### config.mk
export PLATFORM = asap7
export DESIGN_NAME = lsu_ctrl
export DESIGN_NICKNAME = d
export VERILOG_FILES = /design/src/rtl/lsu_ctrl.sv
export SDC_FILE = /design/constraint.sdc
export NUM_CORES = 1
export LEC_CHECK = 0
export BUFFER_PORTS_ARGS = -buffer_cell BUFx2_ASAP7_75t_R
export CAP_MARGIN = 25
export CORE_UTILIZATION = 48
export CORNER = WC
export CTS_BUF_LIST = BUFx4_ASAP7_75t_R BUFx8_ASAP7_75t_R
export DETAILED_ROUTE_END_ITERATION = 7
export GPL_TIMING_DRIVEN = 0
export HOLD_SLACK_MARGIN = 15.0
export PLACE_DENSITY_LB_ADDON = 0.15
export SLEW_MARGIN = 20
export SYNTH_ARGS = -nofsm -noshare
export SYNTH_HDL_FRONTEND = slang
export SYNTH_SLANG_ARGS = --single-unit
### constraint.sdc
# times in ps, capacitances in fF
create_clock -name clk -period 511 [get_ports clk]
set_clock_uncertainty 10 [all_clocks]
set_input_delay 102.2 -clock clk [delete_from_list [all_inputs] [get_ports clk]]
set_output_delay 102.2 -clock clk [all_outputs]
set_load 0.5 [all_outputs]
### src/rtl/lsu_ctrl.sv
// -----------------------------------------------------------------------------
// lsu_ctrl -- load/store unit, initiator side of a word-wide data-memory port.
//
// Accepts one load/store request at a time and drives the data memory, which
// has an asynchronous read and a synchronous write. Byte and halfword stores
// are done as read-modify-write. Load results are sign- or zero-extended.
// Misaligned and out-of-range accesses are reported and never reach memory.
//
// Handshake: a request transfers on a rising edge where req_valid and
// req_ready are both 1. req_ready is 1 only in IDLE, and req_valid is ignored
// in every other state. resp_valid is a one-cycle pulse. resp_rdata,
// resp_misalign and resp_oor are meaningful only while resp_valid is 1, and
// they read 0 at all other times.
//
// Ports
//   clk, rst_n       clock (rising edge) and asynchronous active-low reset
//   req_valid/ready  request handshake
//   req_op           0 LW, 1 LH, 2 LHU, 3 LB, 4 LBU, 5 SW, 6 SH, 7 SB
//   req_addr         byte address
//   req_wdata        store data (low byte/half used for SB/SH)
//   resp_valid       completion pulse
//   resp_rdata       extended load data (0 for stores and faults)
//   resp_misalign    alignment fault flag
//   resp_oor         out-of-range flag ((addr>>2) >= MEM_DEPTH)
//   mem_address      word-aligned address while accessing memory, else 0
//   mem_writeData    merged word while writing, else 0
//   mem_memWrite     write strobe
//   mem_memRead      read strobe
//   mem_readData     memory read data (may be Z outside READ)
//   dbg_state        current FSM state (0 IDLE, 1 READ, 2 WRITE, 3 RESP)
// -----------------------------------------------------------------------------
module lsu_ctrl #(
    parameter int MEM_DEPTH = 256
) (
    input  logic        clk,
    input  logic        rst_n,
    input  logic        req_valid,
    output logic        req_ready,
    input  logic [2:0]  req_op,
    input  logic [31:0] req_addr,
    input  logic [31:0] req_wdata,
    output logic        resp_valid,
    output logic [31:0] resp_rdata,
    output logic        resp_misalign,
    output logic        resp_oor,
    output logic [31:0] mem_address,
    output logic [31:0] mem_writeData,
    output logic        mem_memWrite,
    output logic        mem_memRead,
    input  logic [31:0] mem_readData,
    output logic [1:0]  dbg_state
);

    localparam logic [2:0] OP_LW  = 3'd0;
    localparam logic [2:0] OP_LH  = 3'd1;
    localparam logic [2:0] OP_LHU = 3'd2;
    localparam logic [2:0] OP_LB  = 3'd3;
    localparam logic [2:0] OP_LBU = 3'd4;
    localparam logic [2:0] OP_SW  = 3'd5;
    localparam logic [2:0] OP_SH  = 3'd6;
    localparam logic [2:0] OP_SB  = 3'd7;

    localparam logic [31:0] DEPTH_W = 32'(MEM_DEPTH);

    typedef enum logic [1:0] {
        S_IDLE  = 2'd0,
        S_READ  = 2'd1,
        S_WRITE = 2'd2,
        S_RESP  = 2'd3
    } state_t;

    state_t      r_state;
    logic [2:0]  r_op;
    logic [31:0] r_addr;
    logic [31:0] r_wword;     // store data at accept, merged word after READ
    logic [31:0] r_rdata;
    logic        r_misalign;
    logic        r_oor;

    logic        w_misalign;
    logic        w_oor;
    logic        w_fault;
    logic        w_r_is_load;

    // Fault detection on the incoming request, used at the accept edge.
    always_comb begin
        w_misalign = 1'b0;
        unique case (req_op)
            OP_LW, OP_SW:         w_misalign = (req_addr[1:0] != 2'b00);
            OP_LH, OP_LHU, OP_SH: w_misalign = req_addr[0];
            default:              w_misalign = 1'b0;
        endcase
    end

    assign w_oor       = ({2'b00, req_addr[31:2]} >= DEPTH_W);
    assign w_fault     = w_misalign | w_oor;
    assign w_r_is_load = (r_op <= OP_LBU);

    // Extend the addressed byte/half of a little-endian word.
    function automatic logic [31:0] load_ext(input logic [31:0] word,
                                             input logic [2:0]  op,
                                             input logic [1:0]  lane);
        logic [7:0]  b;
        logic [15:0] h;
        b = word[8*lane +: 8];
        h = lane[1] ? word[31:16] : word[15:0];
        unique case (op)
            OP_LH:   load_ext = {{16{h[15]}}, h};
            OP_LHU:  load_ext = {16'h0000, h};
            OP_LB:   load_ext = {{24{b[7]}}, b};
            OP_LBU:  load_ext = {24'h000000, b};
            default: load_ext = word;
        endcase
    endfunction

    // Replace the addressed byte/half of the word read back from memory.
    function automatic logic [31:0] merge(input logic [31:0] word,
                                          input logic [2:0]  op,
                                          input logic [1:0]  lane,
                                          input logic [31:0] wdata);
        merge = word;
        if (op == OP_SB) begin
            merge[8*lane +: 8] = wdata[7:0];
        end else if (lane[1]) begin
            merge[31:16] = wdata[15:0];
        end else begin
            merge[15:0] = wdata[15:0];
        end
    endfunction

    always_ff @(posedge clk or negedge rst_n) begin
        if (!rst_n) begin
            r_state    <= S_IDLE;
            r_op       <= OP_LW;
            r_addr     <= 32'h0;
            r_wword    <= 32'h0;
            r_rdata    <= 32'h0;
            r_misalign <= 1'b0;
            r_oor      <= 1'b0;
        end else begin
            unique case (r_state)
                S_IDLE: begin
                    if (req_valid) begin
                        r_op       <= req_op;
                        r_addr     <= req_addr;
                        r_wword    <= req_wdata;
                        r_rdata    <= 32'h0;
                        r_misalign <= w_misalign;
                        r_oor      <= w_oor;
                        if (w_fault) begin
                            r_state <= S_RESP;
                        end else if (req_op == OP_SW) begin
                            r_state <= S_WRITE;
                        end else begin
                            r_state <= S_READ;
                        end
                    end
                end
                S_READ: begin
                    if (w_r_is_load) begin
                        r_rdata <= load_ext(mem_readData, r_op, r_addr[1:0]);
                        r_state <= S_RESP;
                    end else begin
                        r_wword <= merge(mem_readData, r_op, r_addr[1:0], r_wword);
                        r_state <= S_WRITE;
                    end
                end
                S_WRITE: r_state <= S_RESP;
                S_RESP:  r_state <= S_IDLE;
                default: r_state <= S_IDLE;
            endcase
        end
    end

    // Outputs are decoded from the registered state so reset clears them at once.
    assign req_ready     = (r_state == S_IDLE);
    assign resp_valid    = (r_state == S_RESP);
    assign resp_rdata    = (r_state == S_RESP) ? r_rdata : 32'h0;
    assign resp_misalign = (r_state == S_RESP) & r_misalign;
    assign resp_oor      = (r_state == S_RESP) & r_oor;
    assign mem_memRead   = (r_state == S_READ);
    assign mem_memWrite  = (r_state == S_WRITE);
    assign mem_address   = (mem_memRead | mem_memWrite) ? {r_addr[31:2], 2'b00} : 32'h0;
    assign mem_writeData = mem_memWrite ? r_wword : 32'h0;
    assign dbg_state     = r_state;

endmodule

### Word-level counts from Yosys, hierarchy flattened

Cells that the tools add are included.

| word-level totals | value |
|---|---|
| register bits after elaboration | 103 |
| bits of input ports | 102 |
| output and inout bits | 104 |
| logic and storage cells | 65 |

| operators by class | value |
|---|---|
| add/subtract/negate cells | 1 |
| magnitude comparators | 2 |
| equal/unequal tests | 16 |
| shifts and indexed selects | 3 |
| muxes and demuxes | 21 |
| bitwise logic cells | 4 |
| reductions and logical operators | 10 |

Operator list:

| kind | count |
|---|---|
| 32-bit two-way mux | 8 |
| 32-bit one-hot mux with 2 select lines | 2 |
| 32-bit one-hot mux with 4 select lines | 1 |
| 16-bit two-way mux | 3 |
| 5-bit negator with 34-bit output | 1 |
| 8-bit by 34-bit variable shift with 32-bit output (first input constant) | 1 |
| 8-bit by 34-bit variable part select with 32-bit output | 1 |
| 32-bit bitwise mux | 1 |
| 32-bit by 6-bit variable part select with 8-bit output | 1 |
| 30-bit by 9-bit >= comparator with 1-bit output (second input constant) | 1 |
| 3-bit equality test (second input constant) | 4 |
| 3-bit by 2-bit equality test with 1-bit output (second input constant) | 3 |
| 2-bit one-hot mux with 4 select lines | 1 |
| 3-bit by 1-bit equality test with 1-bit output (second input constant) | 2 |
| 2-bit two-way mux | 3 |
| 3-bit AND reduction | 2 |
| 2-bit equality test (second input constant) | 2 |
| 2-bit != test (second input constant) | 2 |
| 4-bit AND reduction | 1 |
| 2-bit nonzero test | 2 |
| 3-bit <= comparator (second input constant) | 1 |
| 3-bit logical NOT | 1 |
| 3-bit by 1-bit != test with 1-bit output (second input constant) | 1 |
| 3-bit OR reduction | 1 |
| other kinds (9) | 11 |

### Longest topological paths before layout

Gate-level depths: netlist of run 1.

| logic depth | value |
|---|---|
| word-level depth | 7 |
| depth in mapped cells | 8 |
| gate-level depth less buffers | 6 |

### Worst setup path after synthesis of run 1

No wires, ideal clock.

| timing | value |
|---|---|
| kind | register to output |
| start point | reg r_state[1], in the netlist dbg_state[1] |
| end point | out mem_address[10] |
| arrival | 397.0 ps |
| required time | 398.8 ps |
| slack | 1.8 ps |
| cell stages (with the launch flop) | 8 |
| path buffers | 3 |
| path through | DFFASRHQNx1 -> BUFx2 -> INVx2 -> NAND2x1 -> BUFx2 -> AND2x2 -> BUFx2 -> NOR2x1 |

| between the ends | value |
|---|---|
| word-level cells in the longest chain between the ends | 3 |
| elaborated cells between the ends (all ways) | 4 |
| classes of those cells | 2 x eq/ne; 1 x mux; 1 x bitwise |

Ends and longest elaborated chain:

| element | line | RTL |
|---|---|---|
| start, declared | 72 | `state_t r_state;` |
| start signal, assigned | 133 | `r_state <= S_IDLE;` |
| start signal, assigned | 151 | `r_state <= S_RESP;` |
| start signal, assigned | 153 | `r_state <= S_WRITE;` |
| 2-bit by 1-bit equality test with 1-bit output or 2-bit equality test (tied branches) | 181, 182 |  |
| 1-bit bitwise OR * | 183 | `assign mem_address = (mem_memRead \| mem_memWrite) ? {r_addr[31:2], 2'b00} : 32'h0;` |
| 32-bit two-way mux * | 183 |  |
| end, declared | 46 | `output logic [31:0] mem_address,` |

Every way passes the cells marked *; elsewhere a longest branch is shown, timed or not.

### Worst setup path after layout of run 1

| timing | value |
|---|---|
| start point | reg r_state[0], in the netlist dbg_state[0] |
| end point | out mem_address[12] |

Same word-level chain as after synthesis.

==> qor.yml, run 1 <==
outcome:
  status: "complete, but fails checks"
  violations: "setup timing"
critical_path:
  cp-end-kind: "output pin"
  rr_endpoint: "r_wword[21]"
  cp.depth: 8
  path_buf_inv: 5
  r2r_slack_ps: -37
  required_ps: 399
  crit_chain: "BUFx3 > INVx3 > NAND2x2 > BUFx6f > AND2x4 > BUFx12f > NOR2x1 > BUFx3"
  critPathLaunchType: "register"
  reg2reg_from: "dbg_state[0]"
  reg2reg_depth: 11
  path_max_fanout: 10
  worst-endpoint-arrival_ps: 441
  cp_top_family: "buffers and inverters"
  critPathKind: "reg2out"
  cpMaxStageDelayCell: "DFFASRHQNx1"
  crit_path_max_incr_delay_ps: 114
  cp_common_cell: "BUFx3"
route:
  wl_per_cell_um: 2.27
  first_pass_iters: 4
  route.detailed.drc: 0
  vias: 8702
  drt_iter0_drc: 222
  vias_per_cell: 7.17
  drtAntennaViolNets: 0
  wl_um: 2750
cells_and_area:
  synthToLayoutAreaGrowth_pct: 37.9
  fin_nets: 1208
  diodes: 0
  drive_gt1_share_pct: 45.6
  stdcell_count: 1213
min_path:
  hp-class: "in2async"
floorplanning:
  io_pins: 206
  die_h_um: 16.1
  die_area_um2: 259
  start_util_pct: 49.3
  rows: 51
  die_w_um: 16.1
  core_area_um2: 193
synth:
  synth_top_area_share_pct: 41.0
  synthFlopType: "DFFASRHQNx1"
  synth.distinct_cells: 35
  avgSynthCellArea_um2: 0.133
  syn-cell-area_um2: 95.3
  yosysTopAreaCell: "DFFASRHQNx1"
  yosys_warnings: 1
  synth.area.top_cells: "DFFASRHQNx1 41%, NOR2x1 10%, AO21x1 9.0%, OA21x2 4.7%, BUFx2 4.4%"
  netlist_instances: 715
  synth.most_common_cell: "NOR2x1"
  ys_seq_elements: 103
  synth_seq_area_share_pct: 41.0
  ys_top_cells_by_count: "114 x NOR2x1, 103 x DFFASRHQNx1, 98 x AO21x1, 58 x BUFx2, 44 x OA21x2"
  ys_async_sr_fraction_pct: 100
sta:
  finalCriticalPeriod_ps: 553
  tightest_slew_ps: 208
  drv_slew: 0
  timing.fmax_mhz: 1810
  relSlewSlack_pct: 35.1
  setup_tns_ps: -1893
  worst_slack_ps: -41.9
  rsz0062_at_grt: "true"
  period_share_pct: 108
  setup_violations: 93
  hold_violations: 0
clock_network:
  root_buffer: "BUFx4"
  cts.path.max_buffers: 2
  htree_num_levels: 3
  cts_buffers: 9
  cts_tree: "done"
  clkSinkCount: 103
  clk_pin_slew_ps: 49
  clk_latency_ps: 101
global_routing:
  grt_pass1_vias: 7825
  grt_max_degree: 45
  track_usage_pct: 12.6
  overflow: 0
  grt_pass1_wl_um: 4130
power:
  ir_drop_mv: 2.97
  power.density_mw_per_mm2: 10700
  leakage_uw: 1.48
job:
  drv_cap: 0
placed_design:
  placed_cells_incl_taps: 1125
  hpwlAfterDp_um: 2110
  portBuffers: 203
  place.gp.congestion: 0.608
## worst max-delay path by stage
stage                  from              end
6_report       dbg_state[0]  mem_address[12]
5_1_grt        dbg_state[0]  mem_address[30]
4_1_cts        dbg_state[1]  mem_address[15]
3_5_place_dp   dbg_state[1]  mem_address[28]
3_3_place_gp   dbg_state[1]  mem_address[28]
2_1_floorplan  dbg_state[1]  mem_address[10]
## worst reg2reg max path, stage delays in order (launching register included)
cell         delay (ps)
DFFASRHQNx1         114
BUFx2                42
BUFx2                28
BUFx2                28
BUFx2                28
BUFx2                29
AOI211x1             30
OAI21x1              55
BUFx6f               51
OR3x1                44
OA211x2              56
BUFx2                31
## layout make-up
cell class	count	area, um2
flip-flops and latches	103	39.0
plain buffers	65	7.06
multi-input cells	495	50.5
fillers	1083	61.9
well taps	102	2.97
inverters	46	2.17
clock inverters	7	0.904
tie cells	105	4.59
clock buffers	9	0.919
repair buffers	281	23.2
## metrics by stage
step	cell area [um2]	hold slack [ps]	setup WS, ps	power [uW]	util, %
floorplan	99.8	64.0	1.79	959	-
global placement	118	77.0	-82.7	1140	60.8
detailed placement	118	80.7	-84.7	1150	61.2
CTS	127	15.9	-42.5	1330	65.6
global route	131	18.3	-58.0	1460	68.0
finish	131	23.1	-41.9	1410	68.0
## what timing repair did
item | 4_1_cts | 5_1_grt
gates cloned | 2 | 4
endpoints found under the hold margin | 69 | 1
resized for setup | 94 | 107
setup buffers | 18 | 13
endpoints found under the setup margin | 97 | 123
pin swaps | 2 | 4
hold buffers | 40 | 1
## per-layer routing
metal / GRT usage, % / routed length, um / vias to the layer above
M1: - / - / 3144
M3: 23.9 / 1290 / 789
M4: 4.46 / 397 / 121
M6: 0 / 0 / 0
M2: 29.2 / 927 / 4648
M7: 0 / 0 / -
M5: 4.61 / 136 / 0
## report_power, final
part,leakage (uW),internal [uW],switching (uW)
combinational,1.21,490,415
clock,0.0264,32.0,68.6
sequential,0.244,313,89.5
total,1.48,835,573
## layout by cell type (no fill, tap or decap), types with 6 or more instances in the layout
cell,count
AND2x2,29
AND3x1,41
AO21x1,98
AO221x1,21
AO32x1,8
BUFx12f,10
BUFx2,226
BUFx3,90
BUFx4,9
BUFx6f,16
DFFASRHQNx1,103
INVx1,41
NAND2x1,29
NOR2x1,90
NOR2x2,24
OA211x2,29
OA21x2,44
OAI21x1,26
OAI22x1,17
OR3x1,11
OR4x1,6
TIEHIx1,103
## logic make-up after synthesis
group | count (synthesis) | share of synthesized area [%]
compound gates | 246 | 27.8
xor+xnor | 2 | 0.337
fa+ha+maj | 1 | 0.138
buf+inv | 116 | 7.76
flops | 103 | 41.0
other cells | 2 | 0.0918
simple gates | 245 | 22.9
## sequential cells by signal, indices dropped and copies added (netlist names)
signal,flops
r_oor,1
r_wword,32
r_op,3
r_addr,32
dbg_state,2
r_misalign,1
r_rdata,32
Note: power is estimated with default switching activity, not from simulation.
==> run 2: changes to the inputs <==
--- a/config.mk
+++ b/config.mk
@@ -7,13 +7,15 @@
 export LEC_CHECK = 0
 export BUFFER_PORTS_ARGS = -buffer_cell BUFx2_ASAP7_75t_R
 export CAP_MARGIN = 25
+export CORE_MARGIN = 1
 export CORE_UTILIZATION = 48
 export CORNER = WC
 export CTS_BUF_LIST = BUFx4_ASAP7_75t_R BUFx8_ASAP7_75t_R
 export DETAILED_ROUTE_END_ITERATION = 7
 export GPL_TIMING_DRIVEN = 0
 export HOLD_SLACK_MARGIN = 15.0
-export PLACE_DENSITY_LB_ADDON = 0.15
+export PLACE_DENSITY = 0.79
+export SETUP_SLACK_MARGIN = 30.0
 export SLEW_MARGIN = 20
 export SYNTH_ARGS = -nofsm -noshare
 export SYNTH_HDL_FRONTEND = slang
==> qor.yml, run 2 (same netlist as run 1, synthesis figures left out) <==
outcome:
  status: "complete, but fails checks"
  violations: "setup timing"
clock_network:
  root_buffer: "BUFx4"
  clk_pin_slew_ps: 51  # +2 ps
  clk_latency_ps: 103  # +2 ps
  cts.path.max_buffers: 2  # unchanged
  cts_buffers: 9  # unchanged
  htree_num_levels: 3  # unchanged
  clkSinkCount: 103  # unchanged
  cts_tree: "done"
critical_path:
  path_max_fanout: 6  # -4
  path_buf_inv: 5  # unchanged
  required_ps: 399  # about the same
  cpMaxStageDelayCell: "DFFASRHQNx1"
  crit_chain: "BUFx3 > INVx4 > NAND2x2 > BUFx6f > AND2x4 > BUFx6f > NOR2x1 > BUFx3"
  worst-endpoint-arrival_ps: 435  # -6 ps
  r2r_slack_ps: 29  # +65 ps
  reg2reg_depth: 8  # -3
  rr_endpoint: "r_wword[3]"
  critPathLaunchType: "register"
  crit_path_max_incr_delay_ps: 110  # -4 ps
  critPathKind: "reg2out"
  cp-end-kind: "output pin"
  reg2reg_from: "dbg_state[0]"
  cp_top_family: "buffers and inverters"
sta:
  relSlewSlack_pct: 54.0  # +19 points
  period_share_pct: 107  # -1.1 points
  hold_violations: 0  # unchanged
  drv_slew: 0  # unchanged
  tightest_slew_ps: 147  # -60.4 ps
  setup_violations: 90  # -3.2%
  timing.fmax_mhz: 1830  # +1.0%
  rsz0062_at_grt: "true"
  finalCriticalPeriod_ps: 547  # -5.57 ps
  setup_tns_ps: -1706  # +187 ps
  worst_slack_ps: -36.3  # +5.57 ps
floorplanning:
  rows: 51  # unchanged
  die_area_um2: 259  # unchanged
  io_pins: 206  # unchanged
  die_w_um: 16.1  # unchanged
  start_util_pct: 49.3  # unchanged
  die_h_um: 16.1  # unchanged
  core_area_um2: 193  # unchanged
cells_and_area:
  reg.largest.list: "r_addr: 32 flops, r_rdata: 32 flops, r_wword: 32 flops"
  fillCellCount: 934  # -14%
  fin_nets: 1218  # +0.83%
  final_common_cell: "BUFx2"
  diodes: 0  # unchanged
  synthToLayoutAreaGrowth_pct: 43.6
  final_cell_mix: "194 x BUFx2, 116 x BUFx3, 103 x DFFASRHQNx1, 103 x TIEHIx1, 98 x AO21x1"
  stdcell_count: 1223  # +0.82%
  final_cell_area_um2: 137  # +4.1%
  drive_gt1_share_pct: 48.9  # +3.3 points
route:
  vias_per_cell: 7.18  # +0.14%
  wl_um: 2840  # +3.4%
  first_pass_iters: 4  # unchanged
  drtAntennaViolNets: 0  # unchanged
  wl_per_cell_um: 2.32  # +2.6%
  drt_iter0_drc: 274  # +23%
  route.detailed.drc: 0  # unchanged
  vias: 8786  # +0.97%
power:
  power.density_mw_per_mm2: 11100  # +3.4%
  leakage_uw: 1.61  # +8.3%
  p_total_uw: 1520  # +7.7%
  ir_drop_mv: 3.60  # +21%
  p_sw_share_pct: 40.5  # -0.090 points
  power_switching_uw: 615  # +7.5%
  comb_power_share_pct: 66.1  # +1.8 points
  seqPwrFrac_pct: 27.0  # -1.6 points
  p_clk_share_pct: 7.0  # about the same
  intPower_uw: 901  # +7.9%
placed_design:
  portBuffers: 203  # unchanged
  hpwlAfterDp_um: 2100  # -0.25%
  place.gp.congestion: 0.606  # -0.35%
  placed_cell_area_um2: 118  # about the same
  placed_cells_incl_taps: 1125  # unchanged
global_routing:
  grt_pass1_vias: 8001  # +2.2%
  grt_pass1_wl_um: 4210  # +2.0%
  track_usage_pct: 12.9  # +0.23 points
  grt_max_degree: 48  # +6.7%
  overflow: 0  # unchanged
min_path:
  hp-class: "in2async"
job:
  drv_cap: 0  # unchanged
run 2: cell types whose count changed in the layout (fill, tap and decap cells not counted), moves of 2 or more:
| cell | change |
|---|---|
| BUFx12f | +9 |
| BUFx2 | -32 |
| BUFx3 | +26 |
| BUFx6f | +9 |
| INVx4 | +2 |
| NOR2x1 | -30 |
| NOR2x2 | +30 |
run 2: power groups by stage:
stage	sequential (uW)	combinational, uW	clock, uW
global route	414	1040	111
detailed placement	399	751	0
floorplan	387	572	0
CTS	405	940	105
global placement	398	743	0
finish	409	1000	106
run 2: final cells by class:
cell class / instances / area, um2 / share of cell area, %
sequential: 103 / 39.0 / 28.5
clock buffer: 9 / 0.919 / 0.671
inverter: 46 / 2.22 / 1.62
timing repair buffer: 288 / 26.0 / 19.0
tap: 102 / 2.97 / 2.17
tie: 105 / 4.59 / 3.36
buffer: 69 / 7.81 / 5.71
multi-input combinational: 494 / 52.1 / 38.1
clock inverter: 7 / 1.17 / 0.852
run 2: worst reg2reg max path, stage by stage, from the launching register on:
cell         delay, ps
DFFASRHQNx1        110
BUFx3               44
BUFx2               42
AND2x2              41
OAI21x1             43
AO21x1              41
BUFx2               49
AO221x1             46
OA21x2              33
run 2: routing by layer:
layer | GRT usage [%] | vias to the layer above | wire [um]
M7 | 0 | - | 0
M6 | 0 | 0 | 0
M5 | 4.08 | 0 | 129
M4 | 4.68 | 126 | 450
M3 | 25.0 | 843 | 1340
M2 | 29.3 | 4655 | 919
M1 | - | 3162 | -
run 2: worst max-delay path by stage:
stage	to	depth (start not counted)	from	slack (ps)
final	mem_address[27]	8	dbg_state[0]	-36
after global routing	mem_writeData[20]	9	dbg_state[1]	-48
after CTS	mem_address[25]	8	dbg_state[1]	-32
after detailed placement	mem_address[25]	7	dbg_state[0]	-56
after global placement	mem_address[30]	7	dbg_state[0]	-54
after floorplan	mem_address[10]	6	dbg_state[0]	24
run 2: metrics by stage:
stage | setup slack, ps | hold slack, ps | utilization (%)
2_1_floorplan | 24.2 | 64.0 | -
3_3_place_gp | -54.0 | 76.6 | 60.8
3_5_place_dp | -55.5 | 77.1 | 61.3
4_1_cts | -31.7 | 15.0 | 69.1
5_1_grt | -48.1 | 21.1 | 70.8
6_report | -36.3 | 22.3 | 70.8
run 2: what timing repair did:
| item | 4_1_cts | 5_1_grt |
|---|---|---|
| setup buffers | 25 | 9 |
| gates cloned | 7 | 1 |
| gates resized for setup | 228 | 67 |
| hold endpoints to repair | 58 | 2 |
| pin swaps | 5 | 6 |
| hold buffers | 39 | 2 |
| endpoints found under the setup margin | 119 | 124 |
